**src/rtl/tmr_rx_pkg.sv**
```systemverilog
// Shared types and helpers for the triplicated serial-to-parallel receiver.
// maj3 votes on fields up to MAJ_W bits wide; callers zero-extend and truncate.
package tmr_rx_pkg;

    typedef enum logic {
        IDLE  = 1'b0,
        SHIFT = 1'b1
    } rx_state_t;

    localparam int MAJ_W         = 64;
    localparam int DEFAULT_WIDTH = 4;

    function automatic int cnt_width(input int w);
        return (w > 2) ? $clog2(w) : 1;
    endfunction

    localparam int DEFAULT_CNT_W = cnt_width(DEFAULT_WIDTH);

    function automatic logic [MAJ_W-1:0] maj3(
        input logic [MAJ_W-1:0] a,
        input logic [MAJ_W-1:0] b,
        input logic [MAJ_W-1:0] c
    );
        return (a & b) | (a & c) | (b & c);
    endfunction

endpackage

```
**src/rtl/sipo_lane.sv**
```systemverilog
// One replica of the receiver: shift register, bit counter, FSM, bit-order latch,
// holding register, valid and overrun flags. Next state comes from the vote when this replica disagrees.
module sipo_lane
    import tmr_rx_pkg::*;
#(
    parameter int width = 4,
    parameter int cnt_w = 2
) (
    input  logic             clk,
    input  logic             rst,
    input  logic             enable,
    input  logic             serial_in,
    input  logic             frame_start,
    input  logic             msb_first,
    input  logic             out_ready,
    input  logic             disagree,
    input  logic [width-1:0] v_sr,
    input  logic [cnt_w-1:0] v_cnt,
    input  rx_state_t        v_state,
    input  logic             v_msb,
    input  logic [width-1:0] v_hold,
    input  logic             v_valid,
    output logic [width-1:0] sr,
    output logic [cnt_w-1:0] cnt,
    output rx_state_t        state,
    output logic             msb,
    output logic [width-1:0] hold,
    output logic             valid,
    output logic             overrun
);

    localparam logic [cnt_w-1:0] LAST_BIT = cnt_w'(width - 1);

    logic [width-1:0] sr_reg, sr_next, src_sr, shifted;
    logic [width-1:0] hold_reg, hold_next, src_hold;
    logic [cnt_w-1:0] cnt_reg, cnt_next, src_cnt, cnt_eff;
    rx_state_t        state_reg, state_next, src_state;
    logic             msb_reg, msb_next, src_msb, msb_eff;
    logic             valid_reg, valid_next, src_valid;
    logic             overrun_reg, overrun_next;
    logic             start, sample, complete;

    always_comb begin
        src_sr    = disagree ? v_sr    : sr_reg;
        src_cnt   = disagree ? v_cnt   : cnt_reg;
        src_state = disagree ? v_state : state_reg;
        src_msb   = disagree ? v_msb   : msb_reg;
        src_hold  = disagree ? v_hold  : hold_reg;
        src_valid = disagree ? v_valid : valid_reg;

        // A frame_start always restarts at bit 0, aborting any partial frame.
        start    = enable & frame_start;
        sample   = enable & (frame_start | (src_state == SHIFT));
        msb_eff  = start ? msb_first : src_msb;
        cnt_eff  = start ? '0 : src_cnt;
        shifted  = msb_eff ? {src_sr[width-2:0], serial_in}
                           : {serial_in, src_sr[width-1:1]};
        complete = sample & (cnt_eff == LAST_BIT);

        sr_next      = src_sr;
        cnt_next     = src_cnt;
        state_next   = src_state;
        msb_next     = src_msb;
        hold_next    = src_hold;
        valid_next   = src_valid;
        overrun_next = 1'b0;

        if (sample) begin
            sr_next  = shifted;
            msb_next = msb_eff;
            if (complete) begin
                state_next = IDLE;
                cnt_next   = '0;
            end else begin
                state_next = SHIFT;
                cnt_next   = cnt_eff + 1'b1;
            end
        end

        // A completed word may load when the holder is empty or being drained this cycle.
        if (complete && (!src_valid || out_ready)) begin
            hold_next  = shifted;
            valid_next = 1'b1;
        end else begin
            overrun_next = complete;
            if (src_valid && out_ready) begin
                valid_next = 1'b0;
            end
        end
    end

    always_ff @(posedge clk) begin
        if (rst) begin
            sr_reg      <= '0;
            cnt_reg     <= '0;
            state_reg   <= IDLE;
            msb_reg     <= 1'b0;
            hold_reg    <= '0;
            valid_reg   <= 1'b0;
            overrun_reg <= 1'b0;
        end else begin
            sr_reg      <= sr_next;
            cnt_reg     <= cnt_next;
            state_reg   <= state_next;
            msb_reg     <= msb_next;
            hold_reg    <= hold_next;
            valid_reg   <= valid_next;
            overrun_reg <= overrun_next;
        end
    end

    assign sr      = sr_reg;
    assign cnt     = cnt_reg;
    assign state   = state_reg;
    assign msb     = msb_reg;
    assign hold    = hold_reg;
    assign valid   = valid_reg;
    assign overrun = overrun_reg;

endmodule

```
**src/rtl/tmr_sipo_receiver.sv**
```systemverilog
// Triplicated SIPO receiver: three sipo_lane replicas, bitwise majority voting and scrubbing.
// Define TMR_FAULT_FLAG_EN to add the registered fault output.
module tmr_sipo_receiver
    import tmr_rx_pkg::*;
#(
    parameter int width = 4
) (
    input  logic             clk,
    input  logic             rst,
    input  logic             enable,
    input  logic             serial_in,
    input  logic             frame_start,
    input  logic             msb_first,
    input  logic             out_ready,
    output logic [width-1:0] parallel_out,
    output logic             valid,
    output logic             overrun
`ifdef TMR_FAULT_FLAG_EN
    ,
    output logic             fault
`endif
);

    localparam int CNT_W = cnt_width(width);

    logic [width-1:0] sr_l      [3];
    logic [CNT_W-1:0] cnt_l     [3];
    rx_state_t        state_l   [3];
    logic             msb_l     [3];
    logic [width-1:0] hold_l    [3];
    logic             valid_l   [3];
    logic             overrun_l [3];
    logic [2:0]       disagree;

    logic [width-1:0] sr_v, hold_v;
    logic [CNT_W-1:0] cnt_v;
    rx_state_t        state_v;
    logic             msb_v, valid_v, overrun_v;

    assign sr_v      = width'(maj3(MAJ_W'(sr_l[0]), MAJ_W'(sr_l[1]), MAJ_W'(sr_l[2])));
    assign cnt_v     = CNT_W'(maj3(MAJ_W'(cnt_l[0]), MAJ_W'(cnt_l[1]), MAJ_W'(cnt_l[2])));
    assign state_v   = rx_state_t'(1'(maj3(MAJ_W'(state_l[0]), MAJ_W'(state_l[1]),
                                          MAJ_W'(state_l[2]))));
    assign msb_v     = 1'(maj3(MAJ_W'(msb_l[0]), MAJ_W'(msb_l[1]), MAJ_W'(msb_l[2])));
    assign hold_v    = width'(maj3(MAJ_W'(hold_l[0]), MAJ_W'(hold_l[1]), MAJ_W'(hold_l[2])));
    assign valid_v   = 1'(maj3(MAJ_W'(valid_l[0]), MAJ_W'(valid_l[1]), MAJ_W'(valid_l[2])));
    assign overrun_v = 1'(maj3(MAJ_W'(overrun_l[0]), MAJ_W'(overrun_l[1]),
                               MAJ_W'(overrun_l[2])));

    genvar gi;
    generate
        for (gi = 0; gi < 3; gi++) begin : g_lane
            assign disagree[gi] = (sr_l[gi]      != sr_v)    |
                                  (cnt_l[gi]     != cnt_v)   |
                                  (state_l[gi]   != state_v) |
                                  (msb_l[gi]     != msb_v)   |
                                  (hold_l[gi]    != hold_v)  |
                                  (valid_l[gi]   != valid_v) |
                                  (overrun_l[gi] != overrun_v);

            sipo_lane #(
                .width (width),
                .cnt_w (CNT_W)
            ) u_lane (
                .clk         (clk),
                .rst         (rst),
                .enable      (enable),
                .serial_in   (serial_in),
                .frame_start (frame_start),
                .msb_first   (msb_first),
                .out_ready   (out_ready),
                .disagree    (disagree[gi]),
                .v_sr        (sr_v),
                .v_cnt       (cnt_v),
                .v_state     (state_v),
                .v_msb       (msb_v),
                .v_hold      (hold_v),
                .v_valid     (valid_v),
                .sr          (sr_l[gi]),
                .cnt         (cnt_l[gi]),
                .state       (state_l[gi]),
                .msb         (msb_l[gi]),
                .hold        (hold_l[gi]),
                .valid       (valid_l[gi]),
                .overrun     (overrun_l[gi])
            );
        end
    endgenerate

    assign parallel_out = hold_v;
    assign valid        = valid_v;
    assign overrun      = overrun_v;

`ifdef TMR_FAULT_FLAG_EN
    logic fault_reg;

    always_ff @(posedge clk) begin
        if (rst) begin
            fault_reg <= 1'b0;
        end else begin
            fault_reg <= |disagree;
        end
    end

    assign fault = fault_reg;
`endif

endmodule

```
**config.mk**
```make
export PLATFORM = asap7
export DESIGN_NAME = tmr_sipo_receiver
export DESIGN_NICKNAME = d
export VERILOG_FILES = /design/src/rtl/tmr_rx_pkg.sv /design/src/rtl/sipo_lane.sv /design/src/rtl/tmr_sipo_receiver.sv
export SDC_FILE = /design/constraint.sdc
export NUM_CORES = 1
export LEC_CHECK = 0
export ABC_AREA = 1
export BUFFER_PORTS_ARGS = -buffer_cell BUFx2_ASAP7_75t_R
export CAP_MARGIN = 10
export CORE_MARGIN = 0.75
export CORE_UTILIZATION = 49
export CORNER = BC
export DETAILED_ROUTE_END_ITERATION = 16
export PLACE_DENSITY = 0.73
export RECOVER_POWER = 25
export REMOVE_ABC_BUFFERS = 1
export SETUP_SLACK_MARGIN = 15.0
export SLEW_MARGIN = 20
export SYNTH_ARGS = -nofsm -noshare
export SYNTH_HDL_FRONTEND = slang
export SYNTH_SLANG_ARGS = --single-unit
export TNS_END_PERCENT = 10
```
**constraint.sdc**
```tcl
# times in ps, capacitances in fF
create_clock -name clk -period 130 [get_ports clk]
set_input_delay 13 -clock clk [delete_from_list [all_inputs] [get_ports clk]]
set_output_delay 13 -clock clk [all_outputs]
set_load 5 [all_outputs]
```
==> metrics.yaml, run 1 <==
status: "finished, violations left"
violations: "setup timing"
drtIter0Drc: 5
max-slew-margin-rel_pct: 87.73
slowest_delay_ps: 43
final_layout_size_suffix_gt1_share_pct: 32.61
largest_register_ffs: 12
cellLeakagePower_nw: 11.67
crit_family: "flip-flops"
area_growth_pct: 26.33
peakVddDrop_mv: 12.76
clock_power_share_pct: 27.7
synth-async-reset-ratio_pct: 0
path_buf_inv: 1
preCtsSetupSlack_ps: -3.795
chipHeight_um: 7.003
die_area_um2: 49.04
slew_violations: 0
grt_overflow: 0
portBuffers: 12
setup_violations: 18
power_density_nw_per_um2: 24470
setup_slack_ps: -10.51
holdWs_ps: 3.545
root_buffer: "BUFx2"
switching_share_pct: 26.26
seqCellArea_um2: 6.415
cts.sinks: 22
power_mw: 0.4589
insertedDiodeCount: 0
synth_top_cell_by_area: "DFFHQNx1"
path_clk_slew_ps: 26
synth_area_um2: 14.84
comb_power_share_pct: 13.7
worst_hold_path_type: "input port to flop"
first_pass_iters: 2
initial_core_util_pct: 50.39
coreArea_um2: 29.45
tightest_slew_ps: 39.28
wl_per_cell_um: 1.140
crit_arrival_ps: 128
crit_required_ps: 117
wirelength_um: 203
ys.flop_type: "DFFHQNx1"
grt_pass1_wl_um: 378
synth_cell_types: 20
final_nets: 146
grt_pass1_vias: 951
worstPathCellList: "OA21x2, AOI21x1, BUFx3"
wl_m2_um: 78
synth_top_cell_area_share_pct: 43.22
synthCells: 109
dr_wl_m4_um: 6
synthTopCellsByCount: "AOI21x1, DFFHQNx1, INVx1, NOR2x1, OAI21x1"
period_needed_ps: 140.5
yosysSeqAreaShare_pct: 43.22
multi_input_area_um2: 7.319
cp_max_fo: 2
clock_latency_ps: 35
cts_tree: "built"
gp_congestion: 0.4700
synth-seq-cells: 22
core.rowCount: 20
fmax_mhz: 7117
crit_type: "flop to primary output"
io-pin-count: 13
grt.total_usage_pct: 5.945
tns_ps: -84.25
vias: 950
post-dp-hpwl_um: 169.2
yosys_warnings: 1
postRouteAntennaNets: 0
yosysMostFrequentCell: "AOI21x1"
grt_max_degree: 13
wl_m3_um: 109
grt_setup_unrepaired: "yes"
fillCellCount: 172
crit_slowest_cell: "DFFHQNx1"
hold_viol_final: 0
clk_path_buf_depth: 2
p_int_mw: 0.3384
cp-start-kind: "flop"
cp-end-kind: "primary output"
drc: 0
cts_buffers: 3
avgSynthCellArea_um2: 0.1362
maxCapViolations: 0
period_share_pct: 108.1
vias_per_cell: 5.337
finalClockSkew_ps: 2.603
power_frac_seq_pct: 58.7
htreeDepth: 1
switchingPower_mw: 0.1205
die_x_um: 7.003
synth_area_leaders: "DFFHQNx1, AOI21x1, NOR2x1, OAI21x1, INVx1"
## power groups by stage
| stage | registers [mW] | clock network, mW | logic [mW] |
|---|---|---|---|
| after floorplan | 0.279 | 0 | 0.0400 |
| after global placement | 0.279 | 0 | 0.0626 |
| after detailed placement | 0.279 | 0 | 0.0629 |
| after CTS | 0.269 | 0.128 | 0.0640 |
| after global routing | 0.270 | 0.136 | 0.0663 |
| final | 0.269 | 0.127 | 0.0628 |
## layer usage
layer | up-vias | GRT usage, % | share of wire (%)
M3 | 26 | 13.09 | 54
M4 | 15 | 1.357 | 3.0
M2 | 499 | 11.98 | 38
M5 | 0 | 2.283 | 3.9
M6 | 0 | 0 | 0
M7 | - | 0 | 0
M1 | 410 | - | -
## logic make-up (layout without fill, tap and decap cells)
kind of cell,Yosys count,in the layout,share of synthesized area [%]
compound gates,41,41,30.84
simple gates,23,23,17.09
buf+inv,21,50,7.073
fa+ha+maj,2,2,1.768
flops,22,22,43.22
## area by class of cell
type	instances	share of cell area, %
Multi-Input combinational cell	66	39.04
Timing Repair Buffer	27	13.92
Clock buffer	4	1.788
Sequential cell	22	34.21
Tap cell	40	6.221
Inverter	19	4.821
## worst paths after layout
path / cells after the start / slack, ps / startpoint / endpoint
min: 3 / 4 / rst / g_lane[1].u_lane.hold[0]
max: 3 / -11 / g_lane[2].u_lane.hold[1] / parallel_out[1]
max reg2reg: 5 / -6 / g_lane[0].u_lane.state / g_lane[0].u_lane.hold[0]
min reg2reg: 2 / 47 / g_lane[2].u_lane.sr[0] / g_lane[2].u_lane.sr[0]
## cell usage in the layout (no fill, tap or decap)
cell type / Yosys / final
INVx2: 1 / 1
MAJx2: 2 / 2
NOR2x2: 2 / 2
INVx1: 16 / 16
DFFHQNx1: 22 / 22
NAND3x2: 1 / 1
AND2x2: 1 / 1
NOR2x1: 12 / 12
BUFx6f: 0 / 6
BUFx3: 0 / 14
NOR3x1: 1 / 1
AOI21x1: 23 / 23
BUFx4f: 0 / 1
INVx3: 2 / 2
OA211x2: 1 / 1
NAND2x1: 3 / 4
BUFx2: 2 / 10
AND3x1: 1 / 1
OA21x2: 4 / 4
OAI21x1: 8 / 8
NAND3x1: 1 / 1
AO21x1: 5 / 5
## worst min-delay path: stages
cell and delay, ps:
BUFx2 10, BUFx2 20, AOI21x1 8
## what timing repair did
| item | in CTS | in global routing |
|---|---|---|
| endpoints found under the setup margin | 26 | 27 |
| cloned | 0 | 0 |
| hold buffers | 1 | 0 |
| endpoints found under the hold margin | 3 | 0 |
| pin swaps | 8 | 1 |
| setup buffers | 5 | 0 |
| gates resized for setup | 9 | 1 |
## stage by stage
| stage | instance area, µm² | util [%] | std cells |
|---|---|---|---|
| 6_report | 18.75 | 63.66 | 178 |
| 5_1_grt | 18.75 | 63.66 | 178 |
| 4_1_cts | 18.79 | 63.81 | 178 |
| 3_5_place_dp | 17.76 | 60.30 | 168 |
| 3_3_place_gp | 17.76 | 60.30 | 168 |
| 2_1_floorplan | 14.70 | - | 107 |
Note: power is estimated with default switching activity, not from simulation.
==> run 2, diff against run 1 <==
--- a/config.mk
+++ b/config.mk
@@ -9,10 +9,10 @@
 export BUFFER_PORTS_ARGS = -buffer_cell BUFx2_ASAP7_75t_R
 export CAP_MARGIN = 10
 export CORE_MARGIN = 0.75
-export CORE_UTILIZATION = 49
+export CORE_UTILIZATION = 55
 export CORNER = BC
 export DETAILED_ROUTE_END_ITERATION = 16
-export PLACE_DENSITY = 0.73
+export PLACE_DENSITY = 0.77
 export RECOVER_POWER = 25
 export REMOVE_ABC_BUFFERS = 1
 export SETUP_SLACK_MARGIN = 15.0
@@ -20,4 +20,4 @@
 export SYNTH_ARGS = -nofsm -noshare
 export SYNTH_HDL_FRONTEND = slang
 export SYNTH_SLANG_ARGS = --single-unit
-export TNS_END_PERCENT = 10
+export TNS_END_PERCENT = 5
==> constraint.sdc (replaced) <==
# times in ps, capacitances in fF
create_clock -name clk -period 155 [get_ports clk]
set_input_delay 15.5 -clock clk [delete_from_list [all_inputs] [get_ports clk]]
set_output_delay 15.5 -clock clk [all_outputs]
set_load 5 [all_outputs]
==> run 2 against run 1 <==
Against the previous run:
- the flow now finishes without violations
- combinational power shrank 25%
- via count shrank 1.3%
- cell area shrank 4.8%
- die area shrank 8.6%
- register-to-register slack gained 18 ps
- non-clock buffer count shrank 5
- critical path type is now flop to flop
- utilization grew 3.4 points
- final cell count shrank 3.9%
- largest power group unchanged
- sequential power shrank 16%
==> metrics.yaml, run 2 (same netlist as run 1, synthesis figures left out) <==
status: "complete, no violations"
tightest_slew_ps: 50.01
drtIter0Drc: 8
crit_required_ps: 179
peakVddDrop_mv: 9.008
period_share_pct: 91.80
post-dp-hpwl_um: 164.9
wirelength_um: 194
slew_violations: 0
coreArea_um2: 26.59
hold_viol_final: 0
first_pass_iters: 2
grt_setup_unrepaired: "yes"
worst_hold_path_type: "input port to flop"
grt_overflow: 0
grt_max_degree: 13
cts_tree: "built"
largest_register_ffs: 12
cts.sinks: 22
die_x_um: 6.694
final_layout_size_suffix_gt1_share_pct: 30.08
path_clk_slew_ps: 28
root_buffer: "BUFx2"
final_common_cell: "AOI21x1"
crit_type: "flop to flop"
core.rowCount: 19
period_needed_ps: 142.3
slowest_delay_ps: 48
grt_pass1_vias: 978
postRouteAntennaNets: 0
power_density_nw_per_um2: 21270
tns_ps: 0
drc: 0
cts_buffers: 3
cellLeakagePower_nw: 10.37
chipHeight_um: 6.694
clock_latency_ps: 35
insertedDiodeCount: 0
clk_path_buf_depth: 2
crit_arrival_ps: 166
dr_wl_m4_um: 9
final_cell_mix: "AOI21x1, DFFHQNx1, INVx1"
holdWs_ps: 10.68
initial_core_util_pct: 55.81
maxCapViolations: 0
cp-end-kind: "flop"
crit_slowest_cell: "DFFHQNx1"
grt_pass1_wl_um: 356
portBuffers: 12
max-slew-margin-rel_pct: 84.37
io-pin-count: 13
cp_max_fo: 7
wl_m2_um: 74
wl_m3_um: 105
path_buf_inv: 0
area_growth_pct: 20.24
worstPathCellList: "NOR2x2, NAND3x2, NOR2x2, OAI21x1, AOI21x1"
fillCellCount: 150
crit_family: "simple AND/OR/NAND/NOR gates"
cp-start-kind: "flop"
final_nets: 141
htreeDepth: 1
setup_violations: 0
gp_congestion: 0.4635
vias_per_cell: 5.485
vias: 938
finalClockSkew_ps: 3.185
crit_top_cell: "NOR2x2"
grt.total_usage_pct: 6.304
fmax_mhz: 7028
die_area_um2: 44.81
wl_per_cell_um: 1.135
-- run 2: worst paths after layout --
kind | startpoint | to | slack [ps] | cells after the start
min reg2reg | g_lane[0].u_lane.sr[3] | g_lane[0].u_lane.sr[3] | 48 | 2
min | rst | g_lane[0].u_lane.sr[3] | 11 | 4
max reg2reg | g_lane[0].u_lane.state | g_lane[1].u_lane.hold[2] | 13 | 5
max | g_lane[0].u_lane.state | g_lane[1].u_lane.hold[2] | 13 | 5
-- run 2: tightest hold or removal path: stages --
cell	delay (ps)
BUFx2	10
BUFx2	16
AO21x1	12
AOI21x1	5
-- run 2: layout make-up --
| cell class | instances | area [µm²] | share of cell area, % |
|---|---|---|---|
| multi-input cells | 66 | 7.319 | 41.01 |
| flip-flops and latches | 22 | 6.415 | 35.95 |
| repair buffers | 22 | 1.764 | 9.886 |
| well taps | 38 | 1.108 | 6.209 |
| inverters | 19 | 0.9040 | 5.065 |
| clock buffers | 4 | 0.3353 | 1.879 |
-- run 2: metrics by stage --
stage	setup slack, ps	std cells	total power [mW]	util [%]	cell area, µm²
5_1_grt	5.398	171	0.3895	67.11	17.85
4_1_cts	12.29	169	0.3809	66.67	17.73
6_report	12.71	171	0.3795	67.11	17.85
2_1_floorplan	19.55	107	0.2675	-	14.70
3_5_place_dp	12.78	159	0.2805	63.38	16.85
3_3_place_gp	16.25	159	0.2800	63.38	16.85
-- run 2: routing by layer --
metal / part of all wire, % / GRT usage, %
M7: 0 / 0
M6: 0 / 0
M5: 2.6 / 1.623
M4: 4.6 / 1.861
M3: 54 / 14.07
M2: 38 / 12.97
-- run 2: timing repair --
action,in CTS,in global routing
hold endpoints to repair,1,0
pin swaps,0,3
resized for setup,2,0
setup endpoints to repair,13,18
setup buffers,5,2
hold buffers,1,0
-- run 2: report_power, final --
group | switching (mW) | internal (mW) | total, mW | leakage, nW
sequential | 0.00545 | 0.220 | 0.226 | 3.60
clock | 0.0648 | 0.0419 | 0.107 | 0.217
combinational | 0.0303 | 0.0166 | 0.0469 | 6.55
==> run 3, diff against run 2 <==
==> constraint.sdc (replaced) <==
# times in ps, capacitances in fF
create_clock -name clk -period 155 [get_ports clk]
set_input_delay 31 -clock clk [delete_from_list [all_inputs] [get_ports clk]]
set_output_delay 31 -clock clk [all_outputs]
set_load 5 [all_outputs]
==> run 3 against run 2 <==
Against the previous run:
- via count rose by 1.9%
- non-clock buffer count did not move
- flip-flop and latch count did not move
- combinational power fell by 4.7%
- count of clock-buffer cells in the layout fell by 1
- maximum frequency fell by 9.3%
- the run now ends with setup timing unresolved
- utilization fell by 0.055 points
- critical path type is now flop to primary output
- largest power group unchanged
- highest routed layer unchanged
- register-to-register slack got worse by 7 ps
==> metrics.yaml, run 3 (same netlist as run 1, synthesis figures left out) <==
final_layout_size_suffix_gt1_share_pct: 28.79
placed_cells: 160
cellLeakagePower_nw: 10.79
post-dp-hpwl_um: 164.3
worstPathCellList: "OA21x2, AOI21x1, BUFx3"
final_cells: 170
fmax_mhz: 6376
fillCellCount: 153
hold_depth: 3
largest_register_ffs: 12
setup_slack_ps: -1.830
finalClockSkew_ps: 2.856
cp-start-kind: "flop"
max-slew-margin-rel_pct: 83.81
peakVddDrop_mv: 10.38
violations: "setup timing"
r2r-start: "g_lane[1].u_lane.cnt[0]"
crit_arrival_ps: 126
cp_max_fo: 2
dr_wl_m4_um: 9
portBuffers: 12
utilization_pct: 67.05
wl_m3_um: 115
power_density_nw_per_um2: 20050
wl_per_cell_um: 1.165
htreeDepth: 1
crit_slowest_cell: "DFFHQNx1"
drc: 0
path_clk_slew_ps: 26
io-pin-count: 13
startpoint: "g_lane[2].u_lane.hold[1]"
area_growth_pct: 20.14
cts_buffers: 3
cp-end-kind: "primary output"
chipHeight_um: 6.694
drtIter0Drc: 6
grt_max_degree: 13
wirelength_um: 198
slew_violations: 0
crit_required_ps: 124
clk_path_buf_depth: 2
initial_core_util_pct: 55.81
insertedDiodeCount: 0
root_buffer: "BUFx2"
hold_viol_final: 0
slowest_delay_ps: 42
gp_congestion: 0.4630
postRouteAntennaNets: 0
worstHoldStart: "rst"
grt.total_usage_pct: 6.151
grt_overflow: 0
cts_hold_buf: 0
status: "finished, violations left"
grt_pass1_vias: 956
worst_hold_path_type: "input port to flop"
period_needed_ps: 156.8
grt_setup_unrepaired: "yes"
final_common_cell: "AOI21x1"
setup_violations: 2
post-route-cell-area_um2: 17.83
maxCapViolations: 0
placed_cell_area_um2: 17.00
die_x_um: 6.694
power_mw: 0.3576
tightest_slew_ps: 51.81
final_cell_mix: "AOI21x1, DFFHQNx1, INVx1"
r2r_cells: 5
cts.sinks: 22
crit_type: "flop to primary output"
clock_latency_ps: 34
holdWs_ps: 15.73
cts_tree: "built"
coreArea_um2: 26.59
die_area_um2: 44.81
grt_pass1_wl_um: 349
period_share_pct: 101.2
r2r_setup_slack_ps: 6
path_buf_inv: 1
path_depth: 3
wl_m2_um: 70
vias: 956
vias_per_cell: 5.624
first_pass_iters: 2
crit_family: "flip-flops"
final_nets: 141
core.rowCount: 19
run 3: worst paths after layout:
kind,end
worst max-delay path,parallel_out[1]
worst max register to register,g_lane[1].u_lane.hold[2]
worst min-delay path,g_lane[2].u_lane.sr[2]
worst min register to register,g_lane[0].u_lane.state
run 3: stage by stage:
stage                     setup slack [ps]  TNS, ps
final                               -1.830   -3.299
after detailed placement             5.065        0
after global placement               6.046        0
after global routing                -5.405   -13.50
after floorplan                      19.55        0
after CTS                          -0.3412  -0.6177
run 3: final cells by class:
cell class              instances  area [µm²]  share of cell area, %
flip-flops and latches         22       6.415                  35.98
inverters                      19      0.9040                  5.070
clock buffers                   3      0.2187                  1.226
well taps                      38       1.108                  6.214
multi-input cells              66       7.188                  40.31
repair buffers                 22       1.997                  11.20
run 3: timing repair:
item,4_1_cts,5_1_grt
pin swaps,5,15
cloned,0,0
endpoints found under the setup margin,9,18
setup buffers,6,1
resized for setup,8,2
run 3: layer usage:
layer	global-route usage, %	part of all wire (%)	up-vias
M1	-	-	400
M2	11.74	35	515
M3	14.75	58	30
M4	1.763	4.5	11
M5	1.318	1.5	0
M6	0	0	0
M7	0	0	-
run 3: power breakdown:
group	internal (mW)	switching, mW	total (mW)
registers	0.220	0.00560	0.226
clock network	0.0266	0.0603	0.0870
logic	0.0156	0.0291	0.0447
run 3: worst reg2reg max path: cells and delay by family, from the launching register on:
kind            cells  stage delay, ps
buf+inv             1              22
compound gates      2              25
simple gates        2              49
flops               1              44
